### src/rtl/decode_issue_ctrl_if.sv
// Handshake and bus bundle between fetch, the external decoder, the execution
// units, the trap handler and the decode/issue controller.
interface decode_issue_ctrl_if #(
    parameter int XLEN = 32
);
    // Fetch side
    logic            if_valid;
    logic            if_ready;
    logic [31:0]     if_instr;
    logic [XLEN-1:0] if_pc;

    // Combinational decoder loop
    logic [17:0]     dec_instr;
    logic [15:0]     dec_decode;

    // Execution unit handshakes
    logic            alu_valid;
    logic            alu_ready;
    logic            lsu_valid;
    logic            lsu_ready;
    logic            csr_valid;
    logic            csr_ready;
    logic            lsu_done;

    // Issue payload
    logic [15:0]     issue_decode;
    logic [31:0]     issue_instr;
    logic [XLEN-1:0] issue_pc;

    // Redirect and exception
    logic            flush;
    logic            exc_valid;
    logic [1:0]      exc_cause;
    logic [XLEN-1:0] exc_pc;
    logic            exc_ack;

    // Controller view
    modport master (
        input  if_valid, if_instr, if_pc, dec_decode,
               alu_ready, lsu_ready, csr_ready, lsu_done, flush, exc_ack,
        output if_ready, dec_instr, alu_valid, lsu_valid, csr_valid,
               issue_decode, issue_instr, issue_pc, exc_valid, exc_cause, exc_pc
    );

    // Environment view (fetch, decoder, units, trap handler)
    modport slave (
        output if_valid, if_instr, if_pc, dec_decode,
               alu_ready, lsu_ready, csr_ready, lsu_done, flush, exc_ack,
        input  if_ready, dec_instr, alu_valid, lsu_valid, csr_valid,
               issue_decode, issue_instr, issue_pc, exc_valid, exc_cause, exc_pc
    );
endinterface

### src/rtl/decode_issue_ctrl.sv
// Decode/issue controller: single-entry ID/EX holding register, routing of the
// decoded instruction to ALU/LSU/CSR, FENCE/CSR serialisation against
// outstanding LSU operations, and conversion of faulting decodes into an
// exception request.
module decode_issue_ctrl #(
    parameter int XLEN         = 32,
    parameter int MAX_INFLIGHT = 4
) (
    input logic                  clk,
    input logic                  rst_n,
    decode_issue_ctrl_if.master  io
);
    localparam int               CNT_W   = $clog2(MAX_INFLIGHT + 1);
    localparam logic [CNT_W-1:0] MAX_CNT = CNT_W'(MAX_INFLIGHT);

    typedef enum logic [1:0] {ST_RUN, ST_DRAIN, ST_TRAP} state_e;
    typedef enum logic [2:0] {CL_ALU, CL_LSU, CL_CSR, CL_FENCE, CL_EXC} class_e;

    state_e            state_q, state_d;
    logic              hold_valid_q, hold_valid_d;
    logic [31:0]       hold_instr_q, hold_instr_d;
    logic [XLEN-1:0]   hold_pc_q, hold_pc_d;
    logic [CNT_W-1:0]  inflight_q, inflight_d;
    logic              exc_valid_q, exc_valid_d;
    logic [1:0]        exc_cause_q, exc_cause_d;
    logic [XLEN-1:0]   exc_pc_q, exc_pc_d;

    class_e            cls;
    logic [1:0]        cls_cause;
    logic              issue_ok;
    logic              alu_valid, lsu_valid, csr_valid;
    logic              fence_retire, retire, if_ready, accept;
    logic              lsu_fire, lsu_done_eff;

    // Decoder fields used for classification
    logic [1:0]        dec_unit;
    logic              dec_csr, dec_fence, dec_ecall, dec_ebreak, dec_illegal;

    assign dec_unit    = io.dec_decode[15:14];
    assign dec_csr     = io.dec_decode[5];
    assign dec_fence   = io.dec_decode[4];
    assign dec_ecall   = io.dec_decode[3];
    assign dec_ebreak  = io.dec_decode[2];
    assign dec_illegal = io.dec_decode[1];

    // Classify the held instruction; faults outrank serialisation and routing
    always_comb begin
        // NOTE: every variable gets a default first so no path leaves it unassigned and infers a latch.
        cls       = CL_EXC;
        cls_cause = 2'd0;
        if (dec_illegal) begin
            cls       = CL_EXC;
            cls_cause = 2'd0;
        end else if (dec_ecall) begin
            cls       = CL_EXC;
            cls_cause = 2'd1;
        end else if (dec_ebreak) begin
            cls       = CL_EXC;
            cls_cause = 2'd2;
        end else if (dec_fence) begin
            cls = CL_FENCE;
        end else if (dec_csr) begin
            cls = CL_CSR;
        end else if (dec_unit == 2'd0) begin
            cls = CL_ALU;
        end else if (dec_unit == 2'd1) begin
            cls = CL_LSU;
        end else begin
            cls       = CL_EXC;
            cls_cause = 2'd0;
        end
    end

    // FSM state register
    always_ff @(posedge clk or negedge rst_n) begin
        // NOTE: sequential state uses non-blocking assignments so every flop samples pre-edge values.
        if (!rst_n) state_q <= ST_RUN;
        else        state_q <= state_d;
    end

    // FSM next state: trap on faults, drain a FENCE while LSU ops are outstanding
    always_comb begin
        state_d = state_q;
        unique case (state_q)
            ST_RUN: begin
                if (!io.flush && hold_valid_q) begin
                    if (cls == CL_EXC)                                state_d = ST_TRAP;
                    else if (cls == CL_FENCE && inflight_q != '0)     state_d = ST_DRAIN;
                end
            end
            ST_DRAIN: if (io.flush || inflight_q == '0) state_d = ST_RUN;
            ST_TRAP:  if (io.exc_ack)                   state_d = ST_RUN;
            default:  state_d = ST_RUN;
        endcase
    end

    // FSM outputs: unit valids, FENCE retire and fetch back-pressure
    always_comb begin
        issue_ok     = (state_q == ST_RUN) && hold_valid_q && !io.flush;
        alu_valid    = issue_ok && (cls == CL_ALU);
        lsu_valid    = issue_ok && (cls == CL_LSU) && (inflight_q != MAX_CNT);
        csr_valid    = issue_ok && (cls == CL_CSR) && (inflight_q == '0);
        // In DRAIN the held instruction is always the FENCE that caused it
        fence_retire = !io.flush && hold_valid_q && (cls == CL_FENCE) && (inflight_q == '0)
                       && (state_q == ST_RUN || state_q == ST_DRAIN);
        lsu_fire     = lsu_valid && io.lsu_ready;
        retire       = (alu_valid && io.alu_ready) || lsu_fire
                       || (csr_valid && io.csr_ready) || fence_retire;
        if_ready     = (state_q == ST_RUN) && !io.flush && (!hold_valid_q || retire);
        accept       = if_ready && io.if_valid;
    end

    // Holding register, exception capture and LSU in-flight accounting
    always_comb begin
        hold_valid_d = hold_valid_q;
        hold_instr_d = hold_instr_q;
        hold_pc_d    = hold_pc_q;
        exc_valid_d  = exc_valid_q;
        exc_cause_d  = exc_cause_q;
        exc_pc_d     = exc_pc_q;
        inflight_d   = inflight_q;

        if (state_q == ST_TRAP) begin
            // Flush is ignored here; only the trap handler releases the stage
            if (io.exc_ack) begin
                hold_valid_d = 1'b0;
                exc_valid_d  = 1'b0;
            end
        end else if (io.flush) begin
            hold_valid_d = 1'b0;
        end else if (accept) begin
            hold_valid_d = 1'b1;
            hold_instr_d = io.if_instr;
            hold_pc_d    = io.if_pc;
        end else if (retire) begin
            hold_valid_d = 1'b0;
        end

        if (state_q == ST_RUN && hold_valid_q && !io.flush && cls == CL_EXC) begin
            exc_valid_d = 1'b1;
            exc_cause_d = cls_cause;
            exc_pc_d    = hold_pc_q;
        end

        // A completion with nothing outstanding is spurious and dropped
        lsu_done_eff = io.lsu_done && (inflight_q != '0);
        if (lsu_fire && !lsu_done_eff)      inflight_d = inflight_q + 1'b1;
        else if (!lsu_fire && lsu_done_eff) inflight_d = inflight_q - 1'b1;
    end

    // Datapath registers
    always_ff @(posedge clk or negedge rst_n) begin
        if (!rst_n) begin
            hold_valid_q <= 1'b0;
            hold_instr_q <= '0;
            hold_pc_q    <= '0;
            inflight_q   <= '0;
            exc_valid_q  <= 1'b0;
            exc_cause_q  <= 2'd0;
            exc_pc_q     <= '0;
        end else begin
            hold_valid_q <= hold_valid_d;
            hold_instr_q <= hold_instr_d;
            hold_pc_q    <= hold_pc_d;
            inflight_q   <= inflight_d;
            exc_valid_q  <= exc_valid_d;
            exc_cause_q  <= exc_cause_d;
            exc_pc_q     <= exc_pc_d;
        end
    end

    assign io.if_ready     = if_ready;
    assign io.alu_valid    = alu_valid;
    assign io.lsu_valid    = lsu_valid;
    assign io.csr_valid    = csr_valid;
    assign io.dec_instr    = {hold_instr_q[31:25], hold_instr_q[20], hold_instr_q[14:12], hold_instr_q[6:0]};
    assign io.issue_decode = io.dec_decode;
    assign io.issue_instr  = hold_instr_q;
    assign io.issue_pc     = hold_pc_q;
    assign io.exc_valid    = exc_valid_q;
    assign io.exc_cause    = exc_cause_q;
    assign io.exc_pc       = exc_pc_q;
endmodule

### src/flat_wrapper.sv
// flat-port wrapper written by rule: the top's interface ports become plain ports
module decode_issue_ctrl_flat 
#(
    parameter int XLEN         = 32,
    parameter int MAX_INFLIGHT = 4
)
  (clk, rst_n, io_if_valid, io_if_instr, io_if_pc, io_dec_decode, io_alu_ready, io_lsu_ready, io_csr_ready, io_lsu_done, io_flush, io_exc_ack, io_if_ready, io_dec_instr, io_alu_valid, io_lsu_valid, io_csr_valid, io_issue_decode, io_issue_instr, io_issue_pc, io_exc_valid, io_exc_cause, io_exc_pc);
  decode_issue_ctrl_if #(.XLEN(XLEN)) io_i ();
  input logic clk;
  input logic rst_n;
  input wire logic [$bits(io_i.if_valid)-1:0] io_if_valid;
  input wire logic [$bits(io_i.if_instr)-1:0] io_if_instr;
  input wire logic [$bits(io_i.if_pc)-1:0] io_if_pc;
  input wire logic [$bits(io_i.dec_decode)-1:0] io_dec_decode;
  input wire logic [$bits(io_i.alu_ready)-1:0] io_alu_ready;
  input wire logic [$bits(io_i.lsu_ready)-1:0] io_lsu_ready;
  input wire logic [$bits(io_i.csr_ready)-1:0] io_csr_ready;
  input wire logic [$bits(io_i.lsu_done)-1:0] io_lsu_done;
  input wire logic [$bits(io_i.flush)-1:0] io_flush;
  input wire logic [$bits(io_i.exc_ack)-1:0] io_exc_ack;
  output wire logic [$bits(io_i.if_ready)-1:0] io_if_ready;
  output wire logic [$bits(io_i.dec_instr)-1:0] io_dec_instr;
  output wire logic [$bits(io_i.alu_valid)-1:0] io_alu_valid;
  output wire logic [$bits(io_i.lsu_valid)-1:0] io_lsu_valid;
  output wire logic [$bits(io_i.csr_valid)-1:0] io_csr_valid;
  output wire logic [$bits(io_i.issue_decode)-1:0] io_issue_decode;
  output wire logic [$bits(io_i.issue_instr)-1:0] io_issue_instr;
  output wire logic [$bits(io_i.issue_pc)-1:0] io_issue_pc;
  output wire logic [$bits(io_i.exc_valid)-1:0] io_exc_valid;
  output wire logic [$bits(io_i.exc_cause)-1:0] io_exc_cause;
  output wire logic [$bits(io_i.exc_pc)-1:0] io_exc_pc;
  assign io_i.if_valid = io_if_valid;
  assign io_i.if_instr = io_if_instr;
  assign io_i.if_pc = io_if_pc;
  assign io_i.dec_decode = io_dec_decode;
  assign io_i.alu_ready = io_alu_ready;
  assign io_i.lsu_ready = io_lsu_ready;
  assign io_i.csr_ready = io_csr_ready;
  assign io_i.lsu_done = io_lsu_done;
  assign io_i.flush = io_flush;
  assign io_i.exc_ack = io_exc_ack;
  assign io_if_ready = io_i.if_ready;
  assign io_dec_instr = io_i.dec_instr;
  assign io_alu_valid = io_i.alu_valid;
  assign io_lsu_valid = io_i.lsu_valid;
  assign io_csr_valid = io_i.csr_valid;
  assign io_issue_decode = io_i.issue_decode;
  assign io_issue_instr = io_i.issue_instr;
  assign io_issue_pc = io_i.issue_pc;
  assign io_exc_valid = io_i.exc_valid;
  assign io_exc_cause = io_i.exc_cause;
  assign io_exc_pc = io_i.exc_pc;
  decode_issue_ctrl #(.XLEN(XLEN), .MAX_INFLIGHT(MAX_INFLIGHT)) u_core (.clk(clk), .rst_n(rst_n), .io(io_i));
endmodule
### config.mk
export PLATFORM = asap7
export DESIGN_NAME = decode_issue_ctrl_flat
export DESIGN_NICKNAME = d
export VERILOG_FILES = /design/src/rtl/decode_issue_ctrl_if.sv /design/src/rtl/decode_issue_ctrl.sv /design/src/flat_wrapper.sv
export SDC_FILE = /design/constraint.sdc
export NUM_CORES = 1
export LEC_CHECK = 0
export ABC_AREA = 0
export ABC_CLOCK_PERIOD_IN_PS = 321
export BUFFER_PORTS_ARGS = -buffer_cell BUFx2_ASAP7_75t_R
export CAP_MARGIN = 20
export CORE_UTILIZATION = 46
export CORNER = TC
export DETAILED_ROUTE_END_ITERATION = 8
export PLACE_DENSITY = 0.74
export SLEW_MARGIN = 10
export SYNTH_ARGS = -nofsm -noshare
export SYNTH_HDL_FRONTEND = slang
export SYNTH_SLANG_ARGS = --single-unit
export TNS_END_PERCENT = 5
### constraint.sdc
# times in ps, capacitances in fF
create_clock -name clk -period 321 [get_ports clk]
set_input_delay 32.1 -clock clk [delete_from_list [all_inputs] [get_ports clk]]
set_output_delay 32.1 -clock clk [all_outputs]
set_load 2 [all_outputs]
==> run_results.csv <==
group,metric,value,unit
critical_path,path_cells,"BUFx3 > NAND3x2 > OR3x1 > OA221x2 > AO31x2 > BUFx12f > INVx4 > BUFx6f",
grt,grt_pass1_vias,6061,
final_layout,nets,1049,
route,num_vias,6451,
power_and_ir_drop,leakagePower,80.95,nW
hold_path,hold_end,"u_core.io.issue_instr[5]",
floorplan,start_util,0.4705,
cts,cts_buffer_depth,2,
power_and_ir_drop,power_density,17330,nW/µm²
critical_path,critPathCaptureType,"output port",
final_layout,stdcell_count,1057,
critical_path,crit_slowest_cell,"DFFASRHQNx1",
timing,fin_crit_sh,1.083,
cts,cts_tree,"done",
route,drt_iter0_markers,179,
grt,grt_usage,0.09976,
critical_path,path_class,"flop to output port",
floorplan,rows,47,
synthesis,syn_inst,538,
timing,slew_viol_final,0,
placement,io_buffers,207,
power_and_ir_drop,p_sw,714.1,µW
critical_path,timing.rr.start,"u_core.inflight_q[1]",
critical_path,required,289,ps
cts,cts_buffers,9,
timing,setup_viol,64,
floorplan,die_w,14.94,µm
timing,maxSlewHeadroom,0.4081,
route,ant_nets,0,
status,status,"finished with violations",
grt,grt_max_degree,106,
power_and_ir_drop,sw_frac_of_total,0.3746,
final_layout,drive_gt1_frac,0.5223,
status,violations,"setup timing",
floorplan,die_h,14.94,µm
critical_path,crit_fanout,4,
synthesis,avgSynthCellArea,0.1432,µm²
hold_path,whs_path_depth,3,
synthesis,synth_cell_types,30,
route,via_per_inst,6.103,
timing,fmax,2.876,GHz
grt,grt_pass1_wl,2918,µm
final_layout,layout.cells.most_common,"BUFx2",
grt,overflow,0,
hold_path,worstHoldStart,"io_if_instr[5]",
timing,finClkSkew,5.914,ps
floorplan,core,163.8,µm²
power_and_ir_drop,intPower,1.192,mW
final_layout,synthToLayoutAreaGrowth,42.73,%
grt,gr-usage-m3,0.1925,
power_and_ir_drop,irDropWorstVdd,0.004004,V
route,dr.pass1.iters,4,
synthesis,synth_seq_area_share,0.5166,
cts,cts.htree.levels,3,
final_layout,finish.instance_area,110.0,µm²
critical_path,start_kind,"flop",
placement,placed_area,96.91,µm²
placement,dp.cells,902,
timing,setup_ws,-26.70,ps
critical_path,reg2reg_slack,-18,ps
final_layout,antennaDiodeCount,0,
route,drc_errors,0,
power_and_ir_drop,finalPower,1.906,mW
floorplan,dieArea,223.3,µm²
run,cap_violations,0,
route,drt_wl_total,1892,µm
critical_path,r2r-end,"u_core.io.issue_instr[26]",
timing,min_period,347.7,ps
grt,use_m2,0.2180,
grt,grt_use_m4,0.03633,
critical_path,arrival,316,ps
placement,dp.final_hpwl,1307,µm
hold_path,min_path_type,"input port to flop",
cts,path_clk_slew,31,ps
route,wire_per_inst,1.790,µm
cts,clock_latency,67,ps
placement,finalWeightedCongestion,0.5780,
floorplan,ios,226,
power_and_ir_drop,combPwrFrac,0.489,
timing,rsz0062_at_grt,"true",
cts,cts-root-buf,"BUFx4",
synthesis,synth_area,77.06,µm²
power_and_ir_drop,clockPowerShare,0.106,
final_layout,utilization,0.6715,
power_and_ir_drop,p_seq_frac,0.404,
timing,hold_slack,3.781,ps
timing,max_slew.worst_pin.slew,189.4,ps
final_layout,final_cell_mix,"332 x BUFx2, 112 x INVx1, 105 x DFFASRHQNx1, 105 x TIEHIx1, 97 x OA21x2",
grt,gr-max-usage-layer,"M2",
critical_path,r2r_cells,9,
synthesis,synth_seq_cells,105,
timing,hold_viol,0,
cts,cts_num_sinks,105,
synthesis,yosys_warnings,1,
critical_path,slowest_delay,74,ps
-- per-stage QoR --
stage	setup slack, ps	setup TNS [ps]
detailed placement	-11.79	-436.5
global placement	-10.21	-264.4
finish	-26.70	-713.4
floorplan	-5.405	-285.8
CTS	-28.35	-526.6
global route	-36.94	-1187
-- critical path, delay by kind of cell, from the launching register on --
family	cells	cell delay, ps
AND/OR/NAND/NOR	2	46
AO/OA/AOI/OAI	2	58
buffers and inverters	4	68
flip-flops	1	74
-- per-layer routing --
layer  share of wire  vias to the layer above  routed length [µm]
M4              0.12                      132                 234
M1                 -                     2396                   -
M3              0.48                      490                 899
M6                 0                        0                   0
M2              0.34                     3429                 641
M5             0.061                        4                 115
M7                 0                        -                   0
-- kinds of logic after synthesis --
family	share of synthesized area
AOI/OAI and AO/OA	0.2492
DFF	0.5166
other	0.0005676
and+or+nand+nor	0.09272
buffers and inverters	0.1347
xor gates and xnor gates	0.006244
-- sequential cells by signal, indices dropped and copies added, names as in the netlist --
name and count:
u_core.io.exc_pc 32, u_core.io.issue_instr 32, u_core.io.issue_pc 32, u_core.inflight_q 3
u_core.io.exc_cause 2, u_core.state_q 2, u_core.hold_valid_q 1, u_core.io.exc_valid 1
-- cell type report --
class | count | area (µm²)
fill | 764 | 53.80
sequential | 105 | 39.80
timing repair buffer | 371 | 28.96
multi-input combinational | 254 | 27.05
inverter | 114 | 5.059
tie | 105 | 4.593
tap | 94 | 2.741
clock buffer | 11 | 1.268
clock inverter | 3 | 0.5103
-- power by group through the flow --
stage          combinational, mW  sequential (mW)  clock [mW]
2_1_floorplan              0.626            0.768           0
3_3_place_gp               0.853            0.783           0
3_5_place_dp               0.864            0.787           0
4_1_cts                    0.918            0.771       0.205
5_1_grt                    0.975            0.782       0.217
6_report                   0.933            0.771       0.203
-- Yosys cell counts --
cell type    number  area (µm²)
DFFASRHQNx1     105       39.80
OA33x2            1      0.1458
OR4x1             7      0.7144
XNOR2x2           3      0.4811
AO211x2           1      0.2333
AO31x2            1      0.2333
BUFx2            46       3.353
AND5x1            1      0.1166
OR3x1             7      0.6124
BUFx5             1      0.1166
BUFx3             8      0.6998
OR2x2             8      0.6998
BUFx4             2      0.2041
OR5x1             1      0.1166
TIEHIx1           1     0.04374
OA221x2           1      0.2333
AO21x1            3      0.2624
NOR3x1            1      0.1604
AND2x2            2      0.1750
NAND3x1           2      0.3208
OAI22x1           1      0.1458
NAND2x1          37       3.237
OA211x2           1      0.1166
OA21x2           97       9.900
AND4x1            2      0.2041
OAI21x1          68       7.932
BUFx6f            7       1.021
INVx1           114       4.986
NOR2x1            4      0.3499
AND3x1            5      0.4374
-- worst max-delay path by stage --
stage                                    start                endpoint  slack (ps)  cells past startpoint
after floorplan            u_core.hold_valid_q  u_core.io.issue_pc[10]          -5                      8
after global placement        io_dec_decode[1]             io_if_ready         -10                      8
after detailed placement      io_dec_decode[1]             io_if_ready         -12                      8
after CTS                 u_core.inflight_q[1]             io_if_ready         -28                      7
after global routing       u_core.hold_valid_q             io_if_ready         -37                      7
final                     u_core.inflight_q[1]             io_if_ready         -27                      8
-- repair_timing --
item                                    4_1_cts  5_1_grt
hold endpoints to repair                     67       40
endpoints found under the setup margin        8       66
pin swaps                                     6        1
hold buffers                                 91       36
setup buffers                                11        2
cloned                                        1        0
gates resized for setup                      12        1
Note: power is estimated with default switching activity, not from simulation.
